--- src/rtl/cpu_clock_ctrl.sv ---
// cpu_clock_ctrl: debounced single-step / auto-run CPU clock-enable generator with sticky halt.
// Latency: manual step pulse 2 (sync) + DEBOUNCE_CYCLES + 1 clk after the button falls; auto pulse every AUTO_DIV clk.
// No backpressure: HALTED holds cpu_clk_en low until reset. Step counter present only with CPU_CLOCK_CTRL_STEP_COUNT_EN.
module cpu_clock_ctrl #(
  parameter int DEBOUNCE_CYCLES = 16,
  parameter int AUTO_DIV        = 8
) (
  input  logic       clk,
  input  logic       rst_n,
  input  logic       btn_step_n,
  input  logic       slide_switch,
  input  logic       halt,
  output logic       cpu_clk_en,
  output logic       run_led,
  output logic       halt_led,
  output logic [7:0] step_count
);

  localparam int DB_W  = (DEBOUNCE_CYCLES > 1) ? $clog2(DEBOUNCE_CYCLES) : 1;
  localparam int DIV_W = $clog2(AUTO_DIV);

  localparam logic [DB_W-1:0]  DB_LAST  = DB_W'(DEBOUNCE_CYCLES - 1);
  localparam logic [DIV_W-1:0] DIV_LAST = DIV_W'(AUTO_DIV - 1);

  localparam logic [1:0] ST_MANUAL = 2'd0;
  localparam logic [1:0] ST_AUTO   = 2'd1;
  localparam logic [1:0] ST_HALTED = 2'd2;

  logic             btn_meta_q, btn_sync_q;
  logic             mode_meta_q, mode_sync_q;
  logic [DB_W-1:0]  db_cnt_q, db_cnt_d;
  logic             btn_stable_q, btn_stable_d;
  logic             btn_prev_q;
  logic             press_evt;
  logic [1:0]       state_q, state_d;
  logic [DIV_W-1:0] div_q, div_d;
  logic             clk_en_q, clk_en_d;
  logic             run_led_q, halt_led_q;

  // Two-flop synchronizers; button idles high (released), switch idles low (manual).
  always_ff @(posedge clk) begin
    if (!rst_n) begin
      btn_meta_q  <= 1'b1;
      btn_sync_q  <= 1'b1;
      mode_meta_q <= 1'b0;
      mode_sync_q <= 1'b0;
    end else begin
      btn_meta_q  <= btn_step_n;
      btn_sync_q  <= btn_meta_q;
      mode_meta_q <= slide_switch;
      mode_sync_q <= mode_meta_q;
    end
  end

  // Debounce: accept a new level only after it differs from the stable one for DEBOUNCE_CYCLES cycles in a row.
  always_comb begin
    db_cnt_d     = db_cnt_q;
    btn_stable_d = btn_stable_q;
    if (btn_sync_q != btn_stable_q) begin
      if (db_cnt_q == DB_LAST) begin
        btn_stable_d = btn_sync_q;
        db_cnt_d     = '0;
      end else begin
        db_cnt_d = db_cnt_q + 1'b1;
      end
    end else begin
      db_cnt_d = '0;
    end
  end

  // Debounce state plus a delayed copy of the stable level for edge detection.
  always_ff @(posedge clk) begin
    if (!rst_n) begin
      db_cnt_q     <= '0;
      btn_stable_q <= 1'b1;
      btn_prev_q   <= 1'b1;
    end else begin
      db_cnt_q     <= db_cnt_d;
      btn_stable_q <= btn_stable_d;
      btn_prev_q   <= btn_stable_q;
    end
  end

  // A press is the stable level falling; release and holding produce nothing further.
  assign press_evt = btn_prev_q & ~btn_stable_q;

  // Mode FSM and step-pulse decision; halt wins over any pulse source in the same cycle.
  always_comb begin
    state_d  = state_q;
    div_d    = div_q;
    clk_en_d = 1'b0;
    case (state_q)
      ST_MANUAL: begin
        if (halt) begin
          state_d = ST_HALTED;
        end else begin
          clk_en_d = press_evt;
          if (mode_sync_q) begin
            state_d = ST_AUTO;
            div_d   = '0;
          end
        end
      end
      ST_AUTO: begin
        if (halt) begin
          state_d = ST_HALTED;
        end else begin
          clk_en_d = (div_q == DIV_LAST);
          div_d    = (div_q == DIV_LAST) ? '0 : div_q + 1'b1;
          if (!mode_sync_q) begin
            state_d = ST_MANUAL;
          end
        end
      end
      ST_HALTED: begin
        state_d = ST_HALTED;
      end
      default: begin
        state_d = ST_MANUAL;
      end
    endcase
  end

  // State, divider, registered step pulse and LED decodes.
  always_ff @(posedge clk) begin
    if (!rst_n) begin
      state_q    <= ST_MANUAL;
      div_q      <= '0;
      clk_en_q   <= 1'b0;
      run_led_q  <= 1'b0;
      halt_led_q <= 1'b0;
    end else begin
      state_q    <= state_d;
      div_q      <= div_d;
      clk_en_q   <= clk_en_d;
      run_led_q  <= (state_d == ST_AUTO);
      halt_led_q <= (state_d == ST_HALTED);
    end
  end

  assign cpu_clk_en = clk_en_q;
  assign run_led    = run_led_q;
  assign halt_led   = halt_led_q;

`ifdef CPU_CLOCK_CTRL_STEP_COUNT_EN
  logic [7:0] step_cnt_q;

  // Count issued steps, updating on the same edge the pulse appears so the value includes it.
  always_ff @(posedge clk) begin
    if (!rst_n) begin
      step_cnt_q <= 8'h00;
    end else if (clk_en_d) begin
      step_cnt_q <= step_cnt_q + 8'd1;
    end
  end

  assign step_count = step_cnt_q;
`else
  assign step_count = 8'h00;
`endif

endmodule

--- config.mk ---
export PLATFORM = ihp-sg13g2
export DESIGN_NAME = cpu_clock_ctrl
export DESIGN_NICKNAME = d
export VERILOG_FILES = /design/src/rtl/cpu_clock_ctrl.sv
export SDC_FILE = /design/constraint.sdc
export NUM_CORES = 1
export LEC_CHECK = 0
export BUFFER_PORTS_ARGS = -buffer_cell sg13g2_buf_2
export CORE_AREA = 18 18 81 84
export DETAILED_ROUTE_END_ITERATION = 6
export DIE_AREA = 0 0 99 102
export GPL_TIMING_DRIVEN = 0
export HOLD_SLACK_MARGIN = 0.15
export PLACE_DENSITY_LB_ADDON = 0.08
export SLEW_MARGIN = 20
export SYNTH_ARGS = -nofsm -noshare
export SYNTH_HDL_FRONTEND = slang
export SYNTH_SLANG_ARGS = --single-unit
--- constraint.sdc ---
create_clock -name clk -period 0.8 [get_ports clk]
set_input_delay 0.08 -clock clk [delete_from_list [all_inputs] [get_ports clk]]
set_output_delay 0.08 -clock clk [all_outputs]
set_load 0.05 [all_outputs]
; ---- After elaboration in Yosys (flattened, before gate mapping)
; Cells that the tools add are included.
[totals]
register_bits = 18
input_bits = 5
[op_classes]
add_sub_neg = 2
eq_ne = 10
muxes = 13
n_bitwise = 4
reduce_logical = 5
[op_table]
columns = cell, n
row1 = two-way mux 3 bit, 4
row2 = two-way mux 2 bit, 4
row3 = inequality test 2 bit (second input constant), 3
row4 = case mux 2 bit (3 select lines), 1
row5 = case mux 3 bit (2 select lines), 1
row6 = adder 4 x 1 -> 4 bit (second input constant), 1
row7 = equality test 2 x 1 -> 1 bit (second input constant), 2
row8 = equality test 2 bit (second input constant), 2
row9 = equality test 4 bit (second input constant), 1
row10 = AND reduction 4 bit, 1
row11 = adder 3 x 1 -> 3 bit (second input constant), 1
row12 = equality test 3 bit (second input constant), 1
row13 = NOT 1 bit, 3
row14 = OR reduction 3 bit, 1
row15 = logical NOT 2 bit, 1
row16 = two-way mux 1 bit, 2
row17 = case mux 1 bit (2 select lines), 1
row18 = AND reduction 2 bit, 1
row19 = nonzero test 2 bit, 1
row20 = bitwise AND 1 bit, 1
row21 = inequality test 1 bit, 1

; ---- Longest topological paths before layout
; Gate-level depths: netlist (run 1).
[depth]
ltp_word = 4
ltp_mapped = 3
depth_no_buf = 3

; ---- Least setup slack after synthesis (run 1)
; No wires, ideal clock.
[synth_timing]
path_kind = reg-to-reg
startpoint = reg, netlist name run_led
endpoint = reg div_q[2]
arrival_time_ps = 666
required_ps = 679
slack_ps = 13
stages_incl_launch_ff = 4
n_path_buf = 0
period_less_slack_ps = 787
cell_sequence = dfrbpq_1 > nor2b_1 > nand4_1 > nand3_1
[synth_lines]
columns = element, line
row1 = to (signal assigned), 134  ; div_q <= div_d;
row2 = to (decl), 36  ; logic [DIV_W-1:0] div_q, div_d;

; ---- Final worst setup path (run 1)
[layout_timing]
startpoint = in halt
endpoint = reg div_q[2]
[layout_between]
elab_chain_len = 2
[layout_rtl]
columns = element, line
row1 = from (decl), 12  ; input logic halt,
row2 = inequality test 2 bit (no source line), --
row3 = AND reduction 4 bit (no source line) *, --
; Mark *: on every way between the ends. The rest lies on a longest branch, timed or not.
; A chain may end at the register's enable or synchronous reset.

==> run summary, run 1 <==
syn avg cell area = 17.6 sq um
Slew @ Worst Pin = 154 ps
post-layout util = 0.422
Rows = 17
# clock sinks = 16
core area = 4010 sq um
First-pass DRT Iterations = 4
GRT overflow = 0
antenna violations before repair = 0
Clock Latency Late Sink = 180 ps
Detailed Route WL = 1960 um
RSZ-0062 raised after global routing = no
root buf cell = buf_2
Tot Pwr = 1.49 mW
Fmax achieved = 1280 MHz
Critical-path top delay cell = dlygate4sd3_1
# nets final = 123
DIE AREA = 10100 sq um
I/O Buffers = 7
ys flop type = dfrbpq_1
Post-Layout Inst Area = 1690 sq um
Slew HR = 0.938
area delta synth->final = 28.3%
period utilization = 0.974
DRT iter0 DRCs = 54
routability cong. = 0.510
clk_skew = 2.96 ps
Hold Slack = 164 ps
HP Class = in -> reg
Cells after Synth = 75
VDD IR max = 0.00595 V
leakage = 151 nW
clock period minus worst slack = 779 ps
vias = 554
Critical Path End Type = register
GR Util All Layers = 0.0329
post-route ant nets = 0
n_diodes = 0
die height = 102 um
Starting Density = 0.329
Startpoint Class = input port
largest net degree at the start of global routing = 9
Mapped Area = 1320 sq um
Setup TNS = 0 ps
kind of critical path = in -> reg
max-fanout violation count = 0
CTS max path bufs = 2
share of layout cells above drive strength 1 = 0.121
Critical Path Max Stage Delay = 360 ps
most frequent cells in the layout = dfrbpq_1 (16), tiehi (16), buf_2 (13)
Critical Path RT = 860 ps
outcome = complete, no violations
Reg clk slew, reported paths = 50 ps
detailed-route DRC error count = 0
Final setup viols = 0
Via density = 4.78
DPL Wire Length = 1440 um
H-Tree Depth = 2
number of max-cap violations = 0
YS warnings = 1
CTS buffer count = 5
CP top delay family = buffers and inverters
first-pass GRT wire length = 3410 um
chain of cells forming the critical path = dlygate4sd3_1 -> buf_2 -> or2_1 -> o21ai_1 -> nand3_1
vias in the first global route = 593
worst-path fanout max = 4
max-slew violations = 0
fillers = 252
synth unique cells = 23
post-DR wirelength/cell = 16.9 um
tap cells = 0
Seq/Total Area, Yosys = 0.594
area post-placement = 1550 sq um
CTS tree = built
Die Wd = 99 um
CP Data Arrival Time = 840 ps
Pwr Density = 879 nW/um^2
final hold viol count = 0
#FFs+latches synth = 16
CP bufs+invs = 2
IO Count = 16
[cell type report]
type	count	area, sq um	area share
buffer	9	67.1	0.0397
clock buffer	5	45.4	0.0268
inverter	1	5.44	0.00322
multi-input combinational	47	448	0.265
sequential	16	784	0.463
tie	24	174	0.103
timing repair buffer	14	169	0.0997
[cells by family after synthesis]
logic type / count (synthesis) / share of synthesized area
compound gates: 8 / 0.0564
buf+inv: 10 / 0.0550
flops: 16 / 0.594
other cells: 2 / 0.0110
xor+xnor: 4 / 0.0440
simple gates: 35 / 0.239
[Yosys cell counts, types with 2 or more instances]
master,instances,area [sq um]
nand2_1,3,21.8
nand2b_1,3,27.2
o21ai_1,5,45.4
nor2_1,7,50.8
and2_1,7,63.5
dfrbpq_1,16,784
nand4_1,2,21.8
nor2b_1,3,27.2
nand3b_1,2,25.4
a21oi_1,2,18.1
buf_1,8,58.1
nor3_1,3,27.2
xor2_1,3,43.5
nand3_1,2,18.1
[metal layers]
| metal | routed length [um] | global-route usage |
|---|---|---|
| Metal5 | 0 | 0 |
| Metal4 | 26 | 0 |
| Metal3 | 956 | 0.0583 |
| Metal2 | 974 | 0.0743 |
[where the power goes]
group	internal [mW]	switching (mW)
registers	1.07	0.00654
clock network	0.123	0.173
logic	0.0400	0.0762
total	1.23	0.256
[worst register-to-register path: cells and delay by family (launching register included)]
| family | cells | stage delay (ps) |
|---|---|---|
| DFF | 1 | 240 |
| AOI/OAI and AO/OA | 1 | 70 |
| and+or+nand+nor | 2 | 280 |
[path summary, 6_finish.rpt]
check	from	endpoint	slack, ps	cells past startpoint
worst min register to register	mode_meta_q	mode_sync_q	260	1
worst min-delay path	rst_n	div_q[1]	160	4
worst max-delay path	halt	div_q[2]	20	5
worst max register to register	db_cnt_q[0]	btn_stable_q	90	3
[per-stage QoR]
stage,std cells,setup WS [ps]
detailed placement,105,59.7
finish,116,21.1
global placement,104,114
CTS,116,24.5
global route,116,7.99
floorplan,97,12.6
[registers in the layout, indices dropped and copies added (netlist names)]
signal        flops
btn_sync_q        1
btn_stable_q      1
mode_meta_q       1
run_led           1
cpu_clk_en        1
btn_prev_q        1
mode_sync_q       1
btn_meta_q        1
div_q             3
state_q           1
db_cnt_q          4
[repair_timing]
item                                   4_1_cts  5_1_grt
gates resized for setup                      0        0
setup buffers                                0        0
endpoints found under the hold margin       10        0
hold buffers                                 6        0
Power figures use the tool's default switching activity.
==> run 2, diff against run 1 <==
--- a/config.mk
+++ b/config.mk
@@ -11,7 +11,7 @@
 export DIE_AREA = 0 0 99 102
 export GPL_TIMING_DRIVEN = 0
 export HOLD_SLACK_MARGIN = 0.15
-export PLACE_DENSITY_LB_ADDON = 0.08
+export PLACE_DENSITY_LB_ADDON = 0.15
 export SLEW_MARGIN = 20
 export SYNTH_ARGS = -nofsm -noshare
 export SYNTH_HDL_FRONTEND = slang
==> run 2 against run 1 <==
Net effect: combinational power shrank 6%; setup slack gained 42 ps; sequential power is essentially flat; critical endpoint unchanged; largest power group unchanged; highest routed layer unchanged.
==> run summary, run 2 (synthesis results as in run 1) <==
DRT iter0 DRCs = 8
clock period minus worst slack = 737 ps
number of max-cap violations = 0
switching pwr = 244 uW
Comb power frac = 0.074
GR Util All Layers = 0.0293
kind of critical path = in -> reg
I/O Buffers = 7
DIE AREA = 10100 sq um
Reg clk slew, reported paths = 40 ps
CTS buffer count = 5
max-slew violations = 0
share of layout cells above drive strength 1 = 0.115
Pwr Density = 891 nW/um^2
Final setup viols = 0
chain of cells forming the critical path = dlygate4sd3_1 -> or2_1 -> o21ai_1 -> nand3_1
antenna violations before repair = 0
Starting Density = 0.329
routability cong. = 0.470
Post-CTS Setup Repair Bufs = 0
Detailed Route WL = 1870 um
worst-path fanout max = 4
H-Tree Depth = 2
most frequent cells in the layout = dfrbpq_1 (16), tiehi (16), buf_2 (12)
outcome = complete, no violations
Via density = 4.52
Largest register FFs = 4
Int Pwr = 1.23 mW
Seq. cell area = 784 sq um
area of the multi-input gates = 448 sq um
CTS max path bufs = 2
leakage = 152 nW
period utilization = 0.921
vias in the first global route = 495
Largest Register = db_cnt_q
Startpoint Class = input port
root buf cell = buf_2
RSZ-0062 raised after global routing = no
Critical Path RT = 850 ps
part of the power in registers = 0.732
area delta synth->final = 25.2%
HP Class = in -> reg
post-DR wirelength/cell = 16.6 um
GRT overflow = 0
Regs by FF count = db_cnt_q: 4 flops, div_q: 3 flops
Critical-path top delay cell = dlygate4sd3_1
die height = 102 um
core area = 4010 sq um
vias = 511
n_diodes = 0
Die Wd = 99 um
fillers = 261
Rows = 17
CP bufs+invs = 1
Clock Latency Late Sink = 180 ps
# clock sinks = 16
Critical path origin = halt
CP Data Arrival Time = 790 ps
post-route ant nets = 0
detailed-route DRC error count = 0
Setup TNS = 0 ps
CTS tree = built
max-fanout violation count = 0
sw frac = 0.166
Clock Power Share = 0.195
Fmax achieved = 1360 MHz
first-pass GRT wire length = 2990 um
Hold Startpoint = rst_n
Critical Path End Type = register
VDD IR max = 0.00534 V
Slew @ Worst Pin = 159 ps
Critical Path Max Stage Delay = 390 ps
Slew HR = 0.937
largest net degree at the start of global routing = 9
# nets final = 120
tap cells = 0
post-layout util = 0.412
First-pass DRT Iterations = 4
IO Count = 16
CP top delay family = buffers and inverters
final hold viol count = 0
DPL Wire Length = 1490 um
Worst R2R Start = run_led
clk_skew = 3.25 ps
## run 2: timing repair
action                                  CTS  global route
hold buffers                              4             0
hold endpoints to repair                 10             0
gates resized for setup                   0             0
endpoints found under the setup margin    0             2
## run 2: worst min-delay path, delay by kind of cell
family | cells | cell delay [ps]
AO/OA/AOI/OAI | 2 | 80
buffers and inverters | 1 | 70
AND/OR/NAND/NOR | 1 | 80
## run 2: worst paths after layout
kind	end	slack (ps)	depth (start not counted)
setup / recovery	div_q[2]	60	4
setup reg to reg	div_q[2]	100	3
hold reg to reg	mode_sync_q	270	1
hold / removal	div_q[1]	160	4
## run 2: layer usage
metal | vias to the layer above | part of all wire | global-route usage | wire length (um)
Metal5 | - | 0 | 0 | 0
Metal4 | 0 | 0.022 | 0 | 42
Metal3 | 10 | 0.36 | 0.0409 | 673
Metal2 | 197 | 0.62 | 0.0804 | 1160
Metal1 | 304 | - | - | -
## run 2: area by class of cell
type / instances / area share
multi-input cells: 47 / 0.271
flip-flops and latches: 16 / 0.475
plain buffers: 9 / 0.0407
inverters: 1 / 0.00330
tie cells: 24 / 0.105
repair buffers: 11 / 0.0769
clock buffers: 5 / 0.0275
## run 2: per-stage QoR
step | power [mW] | cell area [sq um] | hold WS (ps) | std cells | setup slack [ps]
after floorplan | 1.17 | 1480 | 171 | 97 | 12.6
after global placement | 1.18 | 1540 | 237 | 104 | 111
after detailed placement | 1.19 | 1550 | 241 | 105 | 60.2
after CTS | 1.48 | 1660 | 156 | 114 | 24.2
after global routing | 1.53 | 1650 | 160 | 113 | 22.4
final | 1.47 | 1650 | 164 | 113 | 63.1
## run 2: power groups by stage
stage	Sequential, mW	Clock [mW]	Combinational [mW]
floorplan	1.10	0	0.0714
global placement	1.09	0	0.0949
detailed placement	1.09	0	0.0956
CTS	1.08	0.302	0.108
global route	1.07	0.335	0.119
finish	1.08	0.286	0.109
==> run 3, diff against run 2 <==
--- a/config.mk
+++ b/config.mk
@@ -6,9 +6,9 @@
 export NUM_CORES = 1
 export LEC_CHECK = 0
 export BUFFER_PORTS_ARGS = -buffer_cell sg13g2_buf_2
-export CORE_AREA = 18 18 81 84
+export CORE_AREA = 22 22 85 88
 export DETAILED_ROUTE_END_ITERATION = 6
-export DIE_AREA = 0 0 99 102
+export DIE_AREA = 0 0 107 110
 export GPL_TIMING_DRIVEN = 0
 export HOLD_SLACK_MARGIN = 0.15
 export PLACE_DENSITY_LB_ADDON = 0.15
==> run 3 against run 2 <==
Net effect: power is 0.33% higher; fmax is 2.4% lower; highest routed layer unchanged; critical endpoint unchanged; clock power is 2% higher; largest cell class unchanged; final area stayed put; first-iteration DRC count is 100% higher; sequential cell count stayed put; die area is 17% higher; combinational power hardly changed; largest power group unchanged.
==> run summary, run 3 (synthesis results as in run 1) <==
area delta synth->final = 25.2%
IO Count = 16
Slew @ Worst Pin = 149 ps
GR Util All Layers = 0.0261
Final setup viols = 0
clk_skew = 2.26 ps
CTS tree = built
clock period minus worst slack = 755 ps
number of max-cap violations = 0
Fmax achieved = 1320 MHz
DPL Wire Length = 1490 um
vias = 508
outcome = complete, no violations
Finished Layout Cells = 113
most frequent cells in the layout = dfrbpq_1 (16), tiehi (16), buf_2 (12)
share of layout cells above drive strength 1 = 0.115
minimum setup slack after placement = 61.2 ps
Rows = 17
HP Class = in -> reg
DIE AREA = 11800 sq um
RSZ-0062 raised after global routing = no
sw frac = 0.169
Critical-path top delay cell = dlygate4sd3_1
Critical Path RT = 860 ps
GRT busiest layer = Metal2
worst-path fanout max = 4
CTS buffer count = 5
root buf cell = buf_2
detailed-route DRC error count = 0
n_diodes = 0
max-fanout violation count = 0
Clock Power Share = 0.197
Regs by FF count = db_cnt_q: 4 flops, div_q: 3 flops
CTS max path bufs = 2
# placed instances = 105
hold depth = 4
GRT overflow = 0
final worst slack = 45.2 ps
switching pwr = 249 uW
Reg clk slew, reported paths = 50 ps
final hold viol count = 0
die height = 110 um
Setup TNS = 0 ps
Via density = 4.50
Detailed Route WL = 1950 um
CP Data Arrival Time = 810 ps
Clock Latency Late Sink = 180 ps
Critical Path Max Stage Delay = 390 ps
tap cells = 0
FF-to-FF path depth = 3
chain of cells forming the critical path = dlygate4sd3_1 -> or2_1 -> o21ai_1 -> nand3_1
Pwr Density = 894 nW/um^2
DRT iter0 DRCs = 16
I/O Buffers = 7
Largest register FFs = 4
Metal4 Usage GRT = 0
Critical Path End Type = register
Metal2 Usage GRT = 0.0641
routability cong. = 0.473
period utilization = 0.944
CTS resizes = 0
leakage = 152 nW
Int Pwr = 1.23 mW
post-route ant nets = 0
vias in the first global route = 522
Starting Density = 0.326
# nets final = 120
core area = 4040 sq um
VDD IR max = 0.00620 V
largest net degree at the start of global routing = 9
part of the power in registers = 0.729
max-slew violations = 0
# clock sinks = 16
Die Wd = 107 um
Largest Register = db_cnt_q
Metal3 Resource Use GR = 0.0427
Startpoint Class = input port
antenna violations before repair = 0
Slew HR = 0.941
Post-CTS Setup Repair Bufs = 0
H-Tree Depth = 2
post-DR wirelength/cell = 17.3 um
post-layout util = 0.409
First-pass DRT Iterations = 4
first-pass GRT wire length = 3110 um
kind of critical path = in -> reg
Comb power frac = 0.074
==> run 3: cell counts in the layout (fill, tap and decap cells not counted) <==
Identical to the previous run, type by type.
==> run 3: area by class of cell <==
cell class,count,area (sq um)
fillers,271,2390
flip-flops and latches,16,784
multi-input cells,47,448
tie cells,24,174
repair buffers,11,127
plain buffers,9,67.1
clock buffers,5,45.4
inverters,1,5.44
==> run 3: critical path: cells and delay by family <==
family                 cells  cell delay, ps
and+or+nand+nor            2             230
AOI/OAI and AO/OA          1             100
buffers and inverters      1             390
==> run 3: metal layers <==
layer / wire [um] / up-vias
Metal1: - / 305
Metal2: 1070 / 201
Metal3: 876 / 2
Metal4: 5 / 0
Metal5: 0 / -
==> run 3: path summary, 6_finish.rpt <==
| path | slack [ps] | endpoint | from |
|---|---|---|---|
| max | 50 | div_q[2] | halt |
| min | 160 | div_q[1] | rst_n |
| max reg2reg | 80 | div_q[2] | run_led |
| min reg2reg | 270 | mode_sync_q | mode_meta_q |
==> run 3: what timing repair did <==
item	4_1_cts	5_1_grt
hold buffers	4	0
hold endpoints to repair	10	0
setup endpoints to repair	0	1
==> run 3: power groups by stage <==
stage / combinational [mW] / sequential, mW / clock, mW
after floorplan: 0.0714 / 1.10 / 0
final: 0.109 / 1.08 / 0.291
after global placement: 0.0952 / 1.09 / 0
after CTS: 0.108 / 1.07 / 0.308
after global routing: 0.118 / 1.07 / 0.338
after detailed placement: 0.0963 / 1.09 / 0
==> run 3: stage by stage <==
stage | cell area, sq um | power (mW) | hold WS (ps)
6_report | 1650 | 1.48 | 158
5_1_grt | 1650 | 1.53 | 150
4_1_cts | 1660 | 1.49 | 152
3_5_place_dp | 1550 | 1.19 | 238
3_3_place_gp | 1540 | 1.18 | 235
2_1_floorplan | 1480 | 1.17 | 171
